## src/rtl/align_pkg.sv

```systemverilog
// Shared helpers for the pipelined leading-zero aligner.
package align_pkg;

  // Width of the shift count for a 2**order window: values 0..2**order inclusive.
  function automatic int unsigned align_count_w(int unsigned order);
    return order + 1;
  endfunction

  function automatic int unsigned align_hw(int unsigned order);
    return 1 << order;
  endfunction

  localparam int unsigned AlignOrderDefault = 3;
  localparam int unsigned AlignHwDefault    = align_hw(AlignOrderDefault);
  localparam int unsigned AlignWDefault     = 16;
  localparam int unsigned AlignTwDefault    = 4;

  // Stage payload at the default geometry; done marks an all-zero window.
  typedef struct packed {
    logic [AlignWDefault-1:0]                        data;
    logic [align_count_w(AlignOrderDefault)-1:0]     count;
    logic [AlignTwDefault-1:0]                       tag;
    logic                                            done;
  } align_stage_t;

endpackage

```

## src/rtl/align_p_if.sv

```systemverilog
// Valid/ready stream bundle for align_p: input word side and aligned result side.
interface align_p_if #(
  parameter int unsigned W     = 16,
  parameter int unsigned TW    = 4,
  parameter int unsigned ORDER = 3
);
  logic             in_valid;
  logic             in_ready;
  logic [W-1:0]     in_data;
  logic [TW-1:0]    in_tag;
  logic             out_valid;
  logic             out_ready;
  logic [W-1:0]     out_data;
  logic [ORDER:0]   out_count;
  logic [TW-1:0]    out_tag;
  logic             out_zero;

  modport master (
    output in_valid, in_data, in_tag, out_ready,
    input  in_ready, out_valid, out_data, out_count, out_tag, out_zero
  );

  modport slave (
    input  in_valid, in_data, in_tag, out_ready,
    output in_ready, out_valid, out_data, out_count, out_tag, out_zero
  );
endinterface

```

## src/rtl/align_p_stage.sv

```systemverilog
// One aligner stage: test the top SHIFT bits, shift when clear, and hold one
// word with its own valid bit. FIRST marks the full-window stage.
module align_p_stage import align_pkg::*; #(
  parameter int unsigned W     = 16,
  parameter int unsigned TW    = 4,
  parameter int unsigned ORDER = 3,
  parameter int unsigned SHIFT = 8,
  parameter bit          FIRST = 1'b0
) (
  input  logic                            clock,
  input  logic                            reset_n,
  input  logic                            up_valid,
  input  logic [W-1:0]                    up_data,
  input  logic [align_count_w(ORDER)-1:0] up_count,
  input  logic [TW-1:0]                   up_tag,
  input  logic                            up_done,
  input  logic                            dn_adv,
  output logic                            valid,
  output logic [W-1:0]                    data,
  output logic [align_count_w(ORDER)-1:0] count,
  output logic [TW-1:0]                   tag,
  output logic                            done
);
  localparam int unsigned CW = align_count_w(ORDER);

  logic          adv;
  logic          prior_done;
  logic          hit;
  logic [CW-1:0] prior_count;
  logic [W-1:0]  data_nx;
  logic [CW-1:0] count_nx;
  logic          done_nx;

  // The count bit owned by this stage has weight SHIFT, so setting it is an OR.
  always_comb begin
    prior_done  = FIRST ? 1'b0 : up_done;
    prior_count = FIRST ? '0 : up_count;
    hit         = ~prior_done & ~|up_data[W-1 -: SHIFT];
    data_nx     = hit ? up_data << SHIFT : up_data;
    count_nx    = hit ? (prior_count | CW'(SHIFT)) : prior_count;
    done_nx     = FIRST ? hit : prior_done;
  end

  assign adv = ~valid | dn_adv;

  // Load whenever the slot is free or its word leaves; an empty upstream leaves a bubble.
  always_ff @(posedge clock or negedge reset_n) begin
    if (!reset_n) begin
      valid <= 1'b0;
      data  <= '0;
      count <= '0;
      tag   <= '0;
      done  <= 1'b0;
    end else if (adv) begin
      valid <= up_valid;
      if (up_valid) begin
        data  <= data_nx;
        count <= count_nx;
        tag   <= up_tag;
        done  <= done_nx;
      end
    end
  end
endmodule

```

## src/rtl/align_p.sv

```systemverilog
// Pipelined leading-zero aligner: out = in << clz(top 2**ORDER bits), saturating.
// Latency ORDER+1, one word per cycle, bubbles collapse under backpressure.
// Optional ALIGN_P_STATS_EN adds stat_clear / stat_zero (zero-window result counter).
module align_p import align_pkg::*; #(
  parameter int unsigned ORDER = 3,
  parameter int unsigned W     = 16,
  parameter int unsigned TW    = 4
) (
  input  logic        clock,
  input  logic        reset_n,
  align_p_if.slave    bus
`ifdef ALIGN_P_STATS_EN
  ,
  input  logic        stat_clear,
  output logic [15:0] stat_zero
`endif
);
  localparam int unsigned HW = align_hw(ORDER);
  localparam int unsigned CW = align_count_w(ORDER);
  localparam int unsigned N  = ORDER + 1;

  if (W < HW) begin : g_bad_width
    $error("align_p: W must be at least 2**ORDER");
  end

  // Index 0 is the input port, index k+1 is the register of stage k.
  logic [N:0]    vin;
  logic [W-1:0]  d [N+1];
  logic [CW-1:0] c [N+1];
  logic [TW-1:0] t [N+1];
  logic          z [N+1];

  assign vin[0] = bus.in_valid;
  assign d[0]   = bus.in_data;
  assign c[0]   = '0;
  assign t[0]   = bus.in_tag;
  assign z[0]   = 1'b0;

  // Stage 0 can take a word unless every stage is full and the sink is stalled.
  assign bus.in_ready = bus.out_ready | ~(&vin[N:1]);

  for (genvar k = 0; k < N; k++) begin : g_stage
    logic dn_adv;
    if (k == N - 1) begin : g_last
      assign dn_adv = bus.out_ready;
    end else begin : g_mid
      // Flattened ready chain: downstream advances unless all later stages are full and stalled.
      assign dn_adv = bus.out_ready | ~(&vin[N:k+2]);
    end

    align_p_stage #(
      .W     (W),
      .TW    (TW),
      .ORDER (ORDER),
      .SHIFT ((k == 0) ? HW : (1 << (ORDER - k))),
      .FIRST (k == 0)
    ) u_stage (
      .clock    (clock),
      .reset_n  (reset_n),
      .up_valid (vin[k]),
      .up_data  (d[k]),
      .up_count (c[k]),
      .up_tag   (t[k]),
      .up_done  (z[k]),
      .dn_adv   (dn_adv),
      .valid    (vin[k+1]),
      .data     (d[k+1]),
      .count    (c[k+1]),
      .tag      (t[k+1]),
      .done     (z[k+1])
    );
  end

  assign bus.out_valid = vin[N];
  assign bus.out_data  = d[N];
  assign bus.out_count = c[N];
  assign bus.out_tag   = t[N];
  assign bus.out_zero  = z[N];

`ifdef ALIGN_P_STATS_EN
  logic [15:0] stat_q;

  // Saturating count of zero-window results handed downstream; clear wins.
  always_ff @(posedge clock or negedge reset_n) begin
    if (!reset_n) begin
      stat_q <= '0;
    end else if (stat_clear) begin
      stat_q <= '0;
    end else if (vin[N] & bus.out_ready & z[N] & (stat_q != 16'hFFFF)) begin
      stat_q <= stat_q + 16'd1;
    end
  end

  assign stat_zero = stat_q;
`endif
endmodule

```

## src/flat_wrapper.sv

```systemverilog
// flat-port wrapper written by rule: the top's interface ports become plain ports
module align_p_flat import align_pkg::*;
#(
  parameter int unsigned ORDER = 3,
  parameter int unsigned W     = 16,
  parameter int unsigned TW    = 4
)
  (clock, reset_n, bus_in_valid, bus_in_data, bus_in_tag, bus_out_ready, bus_in_ready, bus_out_valid, bus_out_data, bus_out_count, bus_out_tag, bus_out_zero);
  align_p_if #(.W(W), .TW(TW), .ORDER(ORDER)) bus_i ();
  input  logic clock;
  input  logic reset_n;
  input wire logic [$bits(bus_i.in_valid)-1:0] bus_in_valid;
  input wire logic [$bits(bus_i.in_data)-1:0] bus_in_data;
  input wire logic [$bits(bus_i.in_tag)-1:0] bus_in_tag;
  input wire logic [$bits(bus_i.out_ready)-1:0] bus_out_ready;
  output wire logic [$bits(bus_i.in_ready)-1:0] bus_in_ready;
  output wire logic [$bits(bus_i.out_valid)-1:0] bus_out_valid;
  output wire logic [$bits(bus_i.out_data)-1:0] bus_out_data;
  output wire logic [$bits(bus_i.out_count)-1:0] bus_out_count;
  output wire logic [$bits(bus_i.out_tag)-1:0] bus_out_tag;
  output wire logic [$bits(bus_i.out_zero)-1:0] bus_out_zero;
  assign bus_i.in_valid = bus_in_valid;
  assign bus_i.in_data = bus_in_data;
  assign bus_i.in_tag = bus_in_tag;
  assign bus_i.out_ready = bus_out_ready;
  assign bus_in_ready = bus_i.in_ready;
  assign bus_out_valid = bus_i.out_valid;
  assign bus_out_data = bus_i.out_data;
  assign bus_out_count = bus_i.out_count;
  assign bus_out_tag = bus_i.out_tag;
  assign bus_out_zero = bus_i.out_zero;
  align_p #(.ORDER(ORDER), .W(W), .TW(TW)) u_core (.clock(clock), .reset_n(reset_n), .bus(bus_i));
endmodule
```

## config.mk

```make
export PLATFORM = ihp-sg13g2
export DESIGN_NAME = align_p_flat
export DESIGN_NICKNAME = d
export VERILOG_FILES = /design/src/rtl/align_pkg.sv /design/src/rtl/align_p_if.sv /design/src/rtl/align_p_stage.sv /design/src/rtl/align_p.sv /design/src/flat_wrapper.sv
export SDC_FILE = /design/constraint.sdc
export NUM_CORES = 1
export LEC_CHECK = 0
export ABC_AREA = 1
export ABC_CLOCK_PERIOD_IN_PS = 800
export BUFFER_PORTS_ARGS = -buffer_cell sg13g2_buf_4
export CAP_MARGIN = 10
export CORE_MARGIN = 20
export CORE_UTILIZATION = 54
export CTS_BUF_LIST = sg13g2_buf_8
export CTS_CLUSTER_DIAMETER = 100
export DETAILED_ROUTE_END_ITERATION = 10
export PLACE_DENSITY_LB_ADDON = 0.3
export SLEW_MARGIN = 20
export SYNTH_ARGS = -nofsm -noshare
export SYNTH_HDL_FRONTEND = slang
export SYNTH_SLANG_ARGS = --single-unit
```

## constraint.sdc

```tcl
create_clock -name clock -period 0.8 [get_ports clock]
set_input_delay 0.16 -clock clock [delete_from_list [all_inputs] [get_ports clock]]
set_output_delay 0.16 -clock clock [all_outputs]
set_load 0.005 [all_outputs]
```

# Word-level counts from Yosys, hierarchy flattened
# Cells that the tools add are included.
# word_totals
out_inout_bits,27
input_bits,24
wordCells,62
reg_bits,104
# classes
n_mux,8
bitwise,20
reduce_logical,14
# op_table
cell,n
two-way mux 16 bit,4
NOT 1 bit,10
AND reduction 2 bit,5
OR reduction 8 bit,1
OR 1 bit,7
logical NOT 1 bit,4
two-way mux 4 bit,1
AND reduction 4 bit,1
OR reduction 4 bit,1
bitwise AND 1 bit,3
two-way mux 3 bit,1
AND reduction 3 bit,1
two-way mux 2 bit,1
OR reduction 2 bit,1
two-way mux 1 bit,1

# Logic depth before layout (Yosys ltp)
# Gate-level depths: netlist of run 1.
# depth
depth_word,5
ltp_mapped,8
ltp_nobuf,8

# Hierarchy
# Synthesis of run 1 repeated with hierarchy kept, for this count alone.
# unflattened
cells_unflattened,600
area_unflattened_um2,9079.2
# by_module_without_submodules
mod,cells_each,seq_area_each_um2,area_per_inst_um2,n_inst
align_p_stage at u_core.g_stage[3].u_stage,171,1273.7,2576.4,1
align_p_stage at u_core.g_stage[2].u_stage,156,1273.7,2289.8,1
align_p_stage at u_core.g_stage[1].u_stage,130,1273.7,2179.1,1
align_p_stage at u_core.g_stage[0].u_stage,136,1077.8,1975.9,1
align_p,7,0.0,58.1,1

# Least setup slack after synthesis of run 1
# Ideal clock, no wire load.
# synth_timing
kind,register to register
start,reg u_core.g_stage[3].u_stage.valid
end,reg u_core.g_stage[0].u_stage.done
synth_period_minus_slack_ns,0.834
setup_time_ns,0.116
arrival_time_ns,0.718
n_path_buf,1
t_required_ns,0.684
slack_ns,-0.034
path_stages_with_launch,8
path_cell_list,dfrbpq_1 nand3_1 nor2_2 nand2_2 nand2_2 buf_8 nand2_1 nand2_1
# synth_via
elab_chain_len,5
# synth_lines
item,line_no,source
"start, declared",align_p_stage.sv:18,"output logic valid,"
"start signal, assigned",align_p_stage.sv:55,valid <= up_valid;
AND reduction 3 bit,align_p.sv:48,assign dn_adv = bus.out_ready | ~(&vin[N:k+2]);
NOT 1 bit,align_p.sv:48,
OR 1 bit,align_p.sv:48,
OR 1 bit,align_p_stage.sv:44,assign adv = ~valid | dn_adv;
AND reduction 2 bit (no line),n/a,
"end signal, assigned",align_p_stage.sv:60,done <= done_nx;
"end, declared",align_p_stage.sv:22,output logic done
# No other way between the ends.
# A chain may end at the register's enable or synchronous reset.

# Final worst setup path of run 1
# layout_timing
start,reg u_core.g_stage[3].u_stage.valid
end,reg u_core.g_stage[1].u_stage.data[4]
# layout_via
elab_chain_len,5
# layout_lines
item,line_no,source
AND reduction 2 bit,align_p.sv:48,
NOT 1 bit,align_p.sv:48,
OR 1 bit,align_p.sv:48,
OR 1 bit,align_p_stage.sv:44,
AND reduction 2 bit (no line),n/a,
"end signal, assigned",align_p_stage.sv:57,data <= data_nx;
"end, declared",align_p_stage.sv:19,"output logic [W-1:0] data,"
# No other way between the ends.

==> results of run 1 <==
-- cells in the final DEF (no fill, tap or decap) --
cell             synthesis  layout
sg13g2_a21oi_2           1      14
sg13g2_nand3_1          19      19
sg13g2_inv_4             0       1
sg13g2_inv_1            42      55
sg13g2_buf_4             1      57
sg13g2_dfrbpq_2          0       2
sg13g2_buf_16            0       4
sg13g2_nor2_2            5       9
sg13g2_a21o_1            1       1
sg13g2_nor3_2            2       2
sg13g2_nand3b_1          4       4
sg13g2_buf_8             3      49
sg13g2_buf_1            24      57
sg13g2_nand2_1         167      98
sg13g2_inv_2             3       4
sg13g2_a21oi_1          25      12
sg13g2_nor3_1            1       1
sg13g2_o21ai_1          37      37
sg13g2_nand2_2           7      76
sg13g2_dfrbpq_1         94      92
sg13g2_nand2b_1          8       8
sg13g2_a22oi_1          14      14
sg13g2_buf_2            14      20
sg13g2_nor2b_2           0       1
sg13g2_nor2b_1           9       8
sg13g2_nor2_1           24      20
sg13g2_mux2_1            5       5
-- per-stage QoR --
step | cell area, um^2 | total power [uW] | std cells | TNS (ns) | util
finish | 10800 | 15000 | 670 | -10.77 | 0.760
global route | 10800 | 15700 | 670 | -17.35 | 0.760
CTS | 10300 | 14700 | 664 | -9.36 | 0.723
detailed placement | 9460 | 11700 | 622 | -11.07 | 0.665
global placement | 9460 | 11600 | 622 | -8.94 | 0.665
floorplan | 8010 | 10200 | 510 | -0.638 | -
-- kinds of logic after synthesis --
logic type / synth area share
flip-flops: 0.575
buffers and inverters: 0.0795
AND/OR/NAND/NOR: 0.242
AO/OA/AOI/OAI: 0.0926
multiplexers: 0.0113
-- report_power, final --
| group | internal, uW | total (uW) | switching (uW) |
|---|---|---|---|
| clock | 1600 | 2780 | 1170 |
| sequential | 8200 | 8840 | 637 |
| combinational | 1900 | 3420 | 1510 |
| total | 11700 | 15000 | 3320 |
-- worst min-delay path: cells and delay by family --
kind	cells	cell delay [ns]
AND/OR/NAND/NOR	2	0.07
buffers and inverters	1	0.06
-- final cells by class --
| type | instances | share of cell area |
|---|---|---|
| flip-flops and latches | 94 | 0.426 |
| clock buffers | 17 | 0.0371 |
| inverters | 45 | 0.0238 |
| multi-input cells | 329 | 0.287 |
| clock inverters | 15 | 0.00755 |
| repair buffers | 170 | 0.218 |
-- how the worst min path moves through the flow --
stage | end | slack [ns]
after floorplan | u_core.g_stage[0].u_stage.data[0] | 0.26
after global placement | u_core.g_stage[1].u_stage.tag[3] | 0.28
after detailed placement | u_core.g_stage[2].u_stage.count[2] | 0.28
after CTS | u_core.g_stage[0].u_stage.tag[2] | 0.08
after global routing | u_core.g_stage[0].u_stage.tag[3] | 0.07
final | u_core.g_stage[0].u_stage.tag[1] | 0.09
-- layer usage --
metal   global-route usage  routed length (um)  vias up
Metal2               0.198                8080     1617
Metal4             0.00122                 458        0
Metal3               0.104                5440       68
Metal1                   -                   -     1996
Metal5                   0                   0        -
-- registers in the layout (all words and copies together), names as in the netlist --
register	count
u_core.g_stage.u_stage.data	64
u_core.g_stage.u_stage.tag	16
u_core.g_stage.u_stage.count	7
u_core.g_stage.u_stage.valid	4
u_core.g_stage.u_stage.done	3
-- timing repair --
action	4_1_cts	5_1_grt
gates resized for setup	51	85
pin swaps	19	26
setup buffers	10	6
endpoints found under the setup margin	76	94
==> results.md, run 1 <==
| Item | This run | Unit |
|:---|:---|:---|
| Number of sinks handled by clock tree synthesis | 94 | - |
| Post-synth cell types | 23 | - |
| Slew Limit Headroom | 0.922 | - |
| Classification of the worst setup path | reg2reg | - |
| Max-fanout violation count | 1 | - |
| Series of cell instances along the critical path | nand3_1 -> nor2_2 -> buf_2 -> buf_2 -> nor2_2 -> buf_8 -> nand3_1 -> nand2_1 | - |
| Status | finished, violations left | - |
| Count of endpoints failing hold in the final timing report | 0 | - |
| Max Transition Viols Final | 0 | - |
| Routed Antenna Nets | 0 | - |
| Library cell with the largest summed area after synthesis | sg13g2_dfrbpq_1 | - |
| Clock Pin Slew Worst Setup and Hold Paths | 0.03 | ns |
| Hold buffer count at cts | 0 | - |
| Path length in cells of the critical path | 8 | - |
| Buf+Inv Stages, Crit Path | 3 | - |
| FF-to-FF End | u_core.g_stage[1].u_stage.data[4] | - |
| Share of post-route cells with drive strength above 1 | 0.357 | - |
| Global-route wire length before repair | 22.2 | mm |
| Crit path largest cell delay | 0.18 | ns |
| Number of core rows | 31 | - |
| Static leakage | 0.318 | uW |
| Cell depth of the worst min-delay path | 3 | - |
| Type of the most critical hold path | in2reg | - |
| FF-to-FF setup slack | -0.21 | ns |
| Number of max-capacitance violations reported | 0 | - |
| Number of buffers on the longest clock path | 2 | - |
| Worst path top cell family by delay | simple AND/OR/NAND/NOR gates | - |
| Area of the core | 0.0142 | mm^2 |
| Startpoint of the worst setup timing path | u_core.g_stage[3].u_stage.valid | - |
| Drt via density | 5.49 | - |
| Actual transition at the worst max-transition pin | 0.195 | ns |
| Average footprint of a synthesized cell | 15.7 | um^2 |
| FF-to-FF Start | u_core.g_stage[3].u_stage.valid | - |
| Number of nets produced by synthesis | 534 | - |
| Detailed placer's ending HPWL | 10.3 | mm |
| Total global routing overflow | 0 | - |
| Top cells by area, synth | sg13g2_dfrbpq_1 57%, sg13g2_nand2_1 15%, sg13g2_o21ai_1 4.2%, sg13g2_inv_1 2.9%, sg13g2_a21oi_1 2.8% | - |
| H-tree depth | 4 | - |
| Number of design-rule violations left by the first detailed-router iteration | 175 | - |
| CTS tree | done | - |
| Post-synthesis to final-layout area growth | 35.0 | % |
| Worst vdd rail ir drop | 37000 | uV |
| Critical Path Start Type | flip-flop | - |
| Buffers on Ports | 50 | - |
| I/O pin count | 51 | - |
| Failing checks | fanout limit, setup timing | - |
| Filler cell count | 564 | - |
| Min-delay src | bus_in_tag[1] | - |
| Die area | 0.0262 | mm^2 |
| Unrepaired setup endpoints after global routing | true | - |
| CTS Root Buffer Type | sg13g2_buf_8 | - |
| Worst slack after detailed placement | -0.210 | ns |
| Well-Tap Cells | 0 | - |
| Number of iterations in the first detailed-routing pass | 4 | - |
| WHS | 0.0899 | ns |
| Number of global-route vias before repair | 3627 | - |
| Gr usage total | 0.0730 | - |
| Number of antenna violations at the first check in global routing | 0 | - |
| Count of synthesis-stage warnings from yosys | 1 | - |
| Cells on worst reg2reg path | 8 | - |
| Maximum number of pins on one net before global-route repair | 17 | - |
| Maximum clock skew at final layout | 0.00468 | ns |
| Clock latency on the worst-skew pair | 0.23 | ns |
| Maximum fanout along the worst path | 6 | - |
| Die Span Y | 162 | um |
| Worst-case setup margin in the final layout | -0.206 | ns |
| Sequential area share after synthesis | 0.575 | - |
| Ys flop type | sg13g2_dfrbpq_1 | - |
| Crit. End Element | flip-flop | - |
| Post-Synthesis Cell Area | 0.00801 | mm^2 |
| Number of buffers added by the clock tree synthesis step | 17 | - |
| Area occupied by multi-input gates | 0.00311 | mm^2 |
| Number of nets in the final layout | 681 | - |
| Most common cell in the synthesized netlist | sg13g2_nand2_1 | - |
| Initial Utilization | 0.563 | - |
| Worst endpoint required time | 0.91 | ns |
| Floorplan die width | 162 | um |
| Ratio of final minimum period to clock period | 1.26 | - |
| Area used by sequential logic in the layout | 0.00461 | mm^2 |
| Final routed DRC violation total | 0 | - |
| Crit path DAT | 1.12 | ns |
| Most used standard cells in the synthesized netlist | 167 x sg13g2_nand2_1, 94 x sg13g2_dfrbpq_1, 42 x sg13g2_inv_1, 37 x sg13g2_o21ai_1, 25 x sg13g2_a21oi_1 | - |
| Via count | 3681 | - |
| Average routed wire per standard cell | 20.9 | um |
| Maximum frequency from static timing analysis | 0.994 | GHz |
| Antenna cell count | 0 | - |
| Crit-path slowest cell | sg13g2_dfrbpq_2 | - |
| Final critical-path required period | 1.01 | ns |
| Sum of routed wire length over all layers | 14.0 | mm |
| Worst Setup EP | u_core.g_stage[1].u_stage.data[4] | - |
| Placer's final routability congestion estimate | 0.524 | - |
| Cells after synthesis | 510 | - |
| Power density relative to cell area | 1390 | mW/mm^2 |
| Count of endpoints failing setup in the final report | 92 | - |
| Total of flip-flops plus latches after synthesis | 94 | - |
| Portion of synthesized cell area occupied by the leading cell type | 0.575 | - |
Note: power is estimated with default switching activity, not from simulation.
==> inputs of run 2 (changes only) <==
Settings changed: ABC_AREA 1 to default, CORE_UTILIZATION 54 to 53, MAX_ROUTING_LAYER from default to Metal4.
==> results.md, run 2 <==
| Item | This run | Unit | vs previous |
|:---|:---|:---|:---|
| Number of flip-flops under the largest register name | 64 | - | unchanged |
| Maximum fanout along the worst path | 5 | - | -1 |
| I/O pin count | 51 | - | unchanged |
| Count of endpoints failing hold in the final timing report | 0 | - | unchanged |
| Buf+Inv Stages, Crit Path | 4 | - | +1 |
| Top routing layer used | Metal4 | - |  |
| Worst endpoint required time | 0.90 | ns | about the same |
| Total of flip-flops plus latches after synthesis | 94 | - | unchanged |
| Area of the core | 0.0141 | mm^2 | -1.2% |
| Floorplan die width | 160 | um | -0.95% |
| Actual transition at the worst max-transition pin | 0.182 | ns | -0.0125 ns |
| Buffers on Ports | 50 | - | unchanged |
| Worst path top cell family by delay | buffers and inverters | - |  |
| FF-to-FF Start | u_core.g_stage[2].u_stage.valid | - |  |
| Routed Antenna Nets | 0 | - | unchanged |
| Unrepaired setup endpoints after global routing | true | - |  |
| Detailed placer's ending HPWL | 9.28 | mm | -9.6% |
| Crit path largest cell delay | 0.19 | ns | about the same |
| FF-to-FF setup slack | -0.38 | ns | -0.17 ns |
| Most common cell in the synthesized netlist | sg13g2_dfrbpq_1 | - |  |
| Number of global-route vias before repair | 3226 | - | -11% |
| Post-synth cell types | 24 | - | +4.3% |
| Number of iterations in the first detailed-routing pass | 4 | - | unchanged |
| Classification of the worst setup path | reg2reg | - |  |
| Static leakage | 0.334 | uW | +5.0% |
| Cells after synthesis | 397 | - | -22% |
| Power density relative to cell area | 1440 | mW/mm^2 | +3.8% |
| Wl on Metal2 | 6.92 | mm | -14% |
| Max-fanout violation count | 1 | - | unchanged |
| Number of max-capacitance violations reported | 0 | - | unchanged |
| H-tree depth | 4 | - | unchanged |
| Library cell with the largest summed area after synthesis | sg13g2_dfrbpq_1 | - |  |
| Status | finished, violations left | - |  |
| CTS Root Buffer Type | sg13g2_buf_8 | - |  |
| Clock latency on the worst-skew pair | 0.22 | ns | about the same |
| Final critical-path required period | 1.18 | ns | +0.172 ns |
| Series of cell instances along the critical path | nand3b_1 -> buf_2 -> o21ai_1 -> buf_4 -> buf_2 -> buf_8 -> nor2b_1 -> a21oi_1 | - |  |
| Number of nets in the final layout | 568 | - | -17% |
| Worst vdd rail ir drop | 16900 | uV | -54% |
| Fin Setup TNS | -20.68 | ns | -9.91 ns |
| Routed wire length on Metal4 | 333 | um | -27% |
| Biggest regs | u_core.g_stage.u_stage.data: 64 flops, u_core.g_stage.u_stage.tag: 16 flops, u_core.g_stage.u_stage.count: 7 flops | - |  |
| Most used standard cells in the synthesized netlist | 94 x sg13g2_dfrbpq_1, 47 x sg13g2_nand2_1, 43 x sg13g2_a21oi_1, 43 x sg13g2_mux2_1, 39 x sg13g2_o21ai_1 | - |  |
| Average footprint of a synthesized cell | 19.3 | um^2 | +23% |
| Global-route wire length before repair | 20.2 | mm | -9.1% |
| Average routed wire per standard cell | 22.5 | um | +7.6% |
| Die Span Y | 160 | um | -0.95% |
| Maximum clock skew at final layout | 0.00335 | ns | -0.00133 ns |
| Antenna cell count | 0 | - | unchanged |
| Maximum frequency from static timing analysis | 0.849 | GHz | -15% |
| Ratio of final minimum period to clock period | 1.47 | - | +0.215 |
| Post-synthesis to final-layout area growth | 35.9 | % |  |
| Sum of routed wire length over all layers | 12.5 | mm | -11% |
| Failing checks | fanout limit, setup timing | - |  |
| Critical Path Start Type | flip-flop | - |  |
| WHS | 0.0966 | ns | +0.00668 ns |
| Via count | 3143 | - | -15% |
| Crit path DAT | 1.28 | ns | +0.16 ns |
| Startpoint of the worst setup timing path | u_core.g_stage[2].u_stage.valid | - |  |
| Top cells by area, synth | sg13g2_dfrbpq_1 60%, sg13g2_mux2_1 10%, sg13g2_a21oi_1 5.1%, sg13g2_o21ai_1 4.6%, sg13g2_nand2_1 4.4% | - |  |
| Maximum number of pins on one net before global-route repair | 17 | - | unchanged |
| Most frequent cells in the layout | 91 x sg13g2_dfrbpq_1, 61 x sg13g2_buf_1, 51 x sg13g2_buf_4 | - |  |
| Number of buffers added by the clock tree synthesis step | 17 | - | unchanged |
| Number of buffers on the longest clock path | 2 | - | unchanged |
| Well-Tap Cells | 0 | - | unchanged |
| Initial Utilization | 0.545 | - | -0.0178 |
| Count of synthesis-stage warnings from yosys | 1 | - | unchanged |
| Clock Pin Slew Worst Setup and Hold Paths | 0.03 | ns | about the same |
| Count of endpoints failing setup in the final report | 93 | - | +1.1% |
| Drt via density | 5.64 | - | +2.7% |
| Number of core rows | 31 | - | unchanged |
| Sequential area share after synthesis | 0.601 | - | +0.0258 |
| Routed Metal3 length | 5.25 | mm | -3.4% |
| Worst Setup EP | u_core.g_stage[1].u_stage.data[12] | - |  |
| Number of design-rule violations left by the first detailed-router iteration | 132 | - | -25% |
| Number of sinks handled by clock tree synthesis | 94 | - | unchanged |
| Slew Limit Headroom | 0.927 | - | +0.00497 |
| Leading cell type in the layout, fill and taps excluded | sg13g2_dfrbpq_1 | - |  |
| Cell occurring most often along the worst timing path | sg13g2_buf_2 | - |  |
| Gr usage total | 0.0928 | - | +0.0198 |
| Finished layout cell area | 0.0104 | mm^2 | -3.7% |
| Number of nets produced by synthesis | 421 | - | -21% |
| Crit. End Element | flip-flop | - |  |
| Largest register by flop count | u_core.g_stage.u_stage.data | - |  |
| Max Transition Viols Final | 0 | - | unchanged |
| Worst-case setup margin in the final layout | -0.378 | ns | -0.172 ns |
| Path length in cells of the critical path | 8 | - | unchanged |
| Placer's final routability congestion estimate | 0.664 | - | +27% |
| Ys flop type | sg13g2_dfrbpq_1 | - |  |
| Final routed DRC violation total | 0 | - | unchanged |
| Total global routing overflow | 0 | - | unchanged |
| Post-Synthesis Cell Area | 0.00767 | mm^2 | -4.3% |
| FF-to-FF End | u_core.g_stage[1].u_stage.data[12] | - |  |
| Cells on worst reg2reg path | 8 | - | unchanged |
| Portion of synthesized cell area occupied by the leading cell type | 0.601 | - | +0.0258 |
| Die area | 0.0257 | mm^2 | -1.9% |
| Type of the most critical hold path | in2reg | - |  |
| Share of post-route cells with drive strength above 1 | 0.311 | - | -0.0461 |
| DP Area | 0.00922 | mm^2 | -2.5% |
| Number of antenna violations at the first check in global routing | 0 | - | unchanged |
| CTS tree | done | - |  |
| Crit-path slowest cell | sg13g2_dfrbpq_2 | - |  |
## run 2: how the worst min path moves through the flow
stage | slack (ns) | start | endpoint | depth (start not counted)
final | 0.1 | bus_in_valid | u_core.g_stage[0].u_stage.valid | 2
after detailed placement | 0.28 | u_core.g_stage[3].u_stage.data[0] | u_core.g_stage[3].u_stage.data[0] | 2
after CTS | 0.08 | bus_in_valid | u_core.g_stage[0].u_stage.valid | 2
after global placement | 0.28 | u_core.g_stage[3].u_stage.data[6] | u_core.g_stage[3].u_stage.data[6] | 2
after global routing | 0.08 | bus_in_valid | u_core.g_stage[0].u_stage.valid | 2
after floorplan | 0.26 | reset_n | u_core.g_stage[0].u_stage.data[0] | 0
## run 2: metal layers
metal   up-vias  track usage
Metal1     1719            -
Metal2     1351        0.173
Metal3       73        0.102
Metal4        0            0
Metal5        -            -
## run 2: stage by stage
stage / worst slack [ns] / utilization / total power [uW] / instances
final: -0.378 / 0.741 / 15000 / 557
after global placement: -0.298 / 0.656 / 11800 / 504
after detailed placement: -0.310 / 0.656 / 11900 / 504
after floorplan: -0.215 / - / 10500 / 397
after global routing: -0.482 / 0.741 / 15700 / 557
after CTS: -0.273 / 0.725 / 15000 / 550
## run 2: cells by family after synthesis
family	synth area share
AND/OR/NAND/NOR	0.112
AO/OA/AOI/OAI	0.122
flip-flops	0.601
buffers and inverters	0.0615
multiplexers	0.104
## run 2: final cells by class
type                    count  area, um^2
flip-flops and latches     94        4610
fillers                   546        3640
multi-input cells         245        2740
repair buffers            171        2510
clock buffers              17         401
clock inverters            15        81.6
inverters                  15        81.6
## run 2: what timing repair did
action | 4_1_cts | 5_1_grt
resized for setup | 43 | 25
gates cloned | 0 | 0
setup buffers | 15 | 15
hold endpoints to repair | 0 | 0
hold buffers | 0 | 0
pin swaps | 12 | 13
setup endpoints to repair | 90 | 95
## run 2: worst register-to-register path, delay by kind of cell (launching register included)
kind	cells	stage delay [ns]
buffers and inverters	4	0.44
AND/OR/NAND/NOR	2	0.25
flip-flops	1	0.19
AO/OA/AOI/OAI	2	0.17
## run 2: power breakdown
group          switching, uW  internal, uW
logic                   1290          2200
registers                612          8180
clock network           1140          1600
total                   3040         12000
==> inputs of run 3 (changes only) <==
Settings changed: REMOVE_ABC_BUFFERS from default to 1.
==> results.md, run 3 (synthesized netlist as in run 2, its figures left out) <==
| Item | This run | Unit | vs previous |
|:---|:---|:---|:---|
| Worst Setup EP | u_core.g_stage[1].u_stage.data[5] | - |  |
| Final routed DRC violation total | 0 | - | unchanged |
| Number of antenna violations at the first check in global routing | 0 | - | unchanged |
| Maximum number of pins on one net before global-route repair | 17 | - | unchanged |
| Power density relative to cell area | 1430 | mW/mm^2 | -0.71% |
| Number of buffers added by the clock tree synthesis step | 17 | - | unchanged |
| Count of endpoints failing setup in the final report | 92 | - | -1.1% |
| Placer's final routability congestion estimate | 0.669 | - | +0.83% |
| Final critical-path required period | 1.05 | ns | -0.129 ns |
| Final Core Density | 0.744 | - | +0.00297 |
| Static leakage | 0.338 | uW | +1.0% |
| Maximum frequency from static timing analysis | 0.954 | GHz | +12% |
| Sum of routed wire length over all layers | 13.2 | mm | +5.2% |
| Hold buffer count at cts | 0 | - | unchanged |
| Detailed placer's ending HPWL | 9.62 | mm | +3.7% |
| Maximum clock skew at final layout | 0.00491 | ns | +0.00155 ns |
| FF-to-FF setup slack | -0.25 | ns | +0.13 ns |
| Number of iterations in the first detailed-routing pass | 4 | - | unchanged |
| Cells on worst reg2reg path | 5 | - | -3 |
| Number of sinks handled by clock tree synthesis | 94 | - | unchanged |
| Routed Antenna Nets | 0 | - | unchanged |
| FF-to-FF End | u_core.g_stage[1].u_stage.data[5] | - |  |
| Drt via density | 5.88 | - | +4.2% |
| Global-route wire length before repair | 20.8 | mm | +3.2% |
| Post-synthesis to final-layout area growth | 36.5 | % |  |
| Slew Limit Headroom | 0.900 | - | -0.0269 |
| Average routed wire per standard cell | 24.4 | um | +8.9% |
| Via count | 3164 | - | +0.67% |
| Worst vdd rail ir drop | 34500 | uV | +100% |
| Status | finished, violations left | - |  |
| Initial Utilization | 0.545 | - | unchanged |
| CTS tree | done | - |  |
| Sum of internal, switching and leakage power | 15000 | uW | -0.31% |
| Routed Metal3 length | 5.17 | mm | -1.6% |
| Count of endpoints failing hold in the final timing report | 0 | - | unchanged |
| Floorplan die width | 160 | um | unchanged |
| Max Transition Viols Final | 0 | - | unchanged |
| Total global routing overflow | 0 | - | unchanged |
| Worst endpoint required time | 0.89 | ns | about the same |
| Worst-case setup margin in the final layout | -0.249 | ns | +0.129 ns |
| Filler cell count | 543 | - | -0.55% |
| Number of core rows | 31 | - | unchanged |
| Crit path DAT | 1.13 | ns | -0.15 ns |
| Type of the most critical hold path | in2reg | - |  |
| Biggest regs | u_core.g_stage.u_stage.data: 64 flops, u_core.g_stage.u_stage.tag: 16 flops, u_core.g_stage.u_stage.count: 7 flops | - |  |
| Number of max-capacitance violations reported | 0 | - | unchanged |
| Filler-free cell count of the finished design | 538 | - | -3.4% |
| Clock Pin Slew Worst Setup and Hold Paths | 0.03 | ns | about the same |
| Wl on Metal2 | 7.64 | mm | +10% |
| FF-to-FF Start | u_core.g_stage[0].u_stage.data[14] | - |  |
| Largest register by flop count | u_core.g_stage.u_stage.data | - |  |
| Clock latency on the worst-skew pair | 0.23 | ns | about the same |
| Classification of the worst setup path | reg2reg | - |  |
| I/O pin count | 51 | - | unchanged |
| Die Span Y | 160 | um | unchanged |
| Gr usage total | 0.0978 | - | +0.00501 |
| Maximum fanout along the worst path | 8 | - | +3 |
| Antenna cell count | 0 | - | unchanged |
| Instance count after placement with tap cells included | 509 | - | +0.99% |
| Number of design-rule violations left by the first detailed-router iteration | 160 | - | +21% |
| CTS Root Buffer Type | sg13g2_buf_8 | - |  |
| Unrepaired setup endpoints after global routing | true | - |  |
| Most frequent cells in the layout | 94 x sg13g2_dfrbpq_1, 58 x sg13g2_buf_1, 51 x sg13g2_buf_4 | - |  |
| Fin Setup TNS | -16.09 | ns | +4.59 ns |
| Number of buffers on the longest clock path | 2 | - | unchanged |
| Well-Tap Cells | 0 | - | unchanged |
| H-tree depth | 4 | - | unchanged |
| Area of the core | 0.0141 | mm^2 | unchanged |
| Critical Path Start Type | flip-flop | - |  |
| Number of global-route vias before repair | 3291 | - | +2.0% |
| Failing checks | fanout limit, setup timing | - |  |
| Share of post-route cells with drive strength above 1 | 0.322 | - | +0.0110 |
| Number of flip-flops under the largest register name | 64 | - | unchanged |
| Buffers on Ports | 50 | - | unchanged |
| Startpoint of the worst setup timing path | u_core.g_stage[0].u_stage.data[14] | - |  |
| Ratio of final minimum period to clock period | 1.31 | - | -0.162 |
| Routed wire length on Metal4 | 347 | um | +4.2% |
| Actual transition at the worst max-transition pin | 0.250 | ns | +0.0674 ns |
| Die area | 0.0257 | mm^2 | unchanged |
| Crit. End Element | flip-flop | - |  |
| Number of nets in the final layout | 562 | - | -1.1% |
| Leading cell type in the layout, fill and taps excluded | sg13g2_dfrbpq_1 | - |  |
| Max-fanout violation count | 1 | - | unchanged |
| WHS | 0.0977 | ns | +0.00118 ns |
## run 3: cell count changes in the layout (fill, tap and decap cells not counted), moves of 6 or more
cell	before	now
sg13g2_nand2_2	36	30
sg13g2_buf_8	49	43
sg13g2_nand2_1	12	18
sg13g2_buf_16	9	15
sg13g2_a21oi_1	41	33
sg13g2_inv_1	30	17
sg13g2_a21oi_2	2	10
## run 3: per-layer routing
| layer | global-route usage | vias to the layer above | part of all wire |
|---|---|---|---|
| Metal5 | - | - | 0 |
| Metal4 | 0 | 0 | 0.026 |
| Metal1 | - | 1689 | - |
| Metal3 | 0.102 | 80 | 0.39 |
| Metal2 | 0.191 | 1395 | 0.58 |
## run 3: critical path, stage by stage, from the launching register on
cell	delay, ns
sg13g2_dfrbpq_1	0.17
sg13g2_or2_1	0.11
sg13g2_nor4_1	0.18
sg13g2_buf_2	0.22
sg13g2_a21oi_2	0.11
sg13g2_a22oi_1	0.11
## run 3: repair_timing
action,CTS,global route
setup buffers,7,10
pin swaps,21,15
gates resized for setup,70,22
setup endpoints to repair,91,94
cloned,0,0
endpoints found under the hold margin,0,0
## run 3: worst min path at each step
stage,to,slack (ns),depth (start not counted),start
after floorplan,u_core.g_stage[0].u_stage.data[0],0.26,0,reset_n
after global placement,u_core.g_stage[3].u_stage.data[10],0.27,2,u_core.g_stage[3].u_stage.data[10]
after detailed placement,u_core.g_stage[3].u_stage.data[8],0.28,2,u_core.g_stage[3].u_stage.data[8]
after CTS,u_core.g_stage[0].u_stage.valid,0.09,2,bus_in_valid
after global routing,u_core.g_stage[0].u_stage.valid,0.09,2,bus_in_valid
final,u_core.g_stage[0].u_stage.valid,0.1,2,bus_in_valid
## run 3: layout make-up
| cell class | count | area (um^2) | share of cell area |
|---|---|---|---|
| flip-flops and latches | 94 | 4600 | 0.440 |
| multi-input cells | 245 | 2770 | 0.265 |
| repair buffers | 165 | 2590 | 0.248 |
| clock buffers | 17 | 401 | 0.0383 |
| inverters | 15 | 81.6 | 0.00780 |
| clock inverters | 2 | 10.9 | 0.00104 |
## run 3: metrics by stage
stage / setup WS, ns / instance area [um^2]
finish: -0.249 / 10500
global route: -0.314 / 10500
CTS: -0.239 / 10200
detailed placement: -0.281 / 9200
global placement: -0.235 / 9190
floorplan: -0.836 / 7280
## run 3: report_power, final
group	switching, uW	internal (uW)
registers	610	8180
clock network	1070	1550
logic	1340	2220
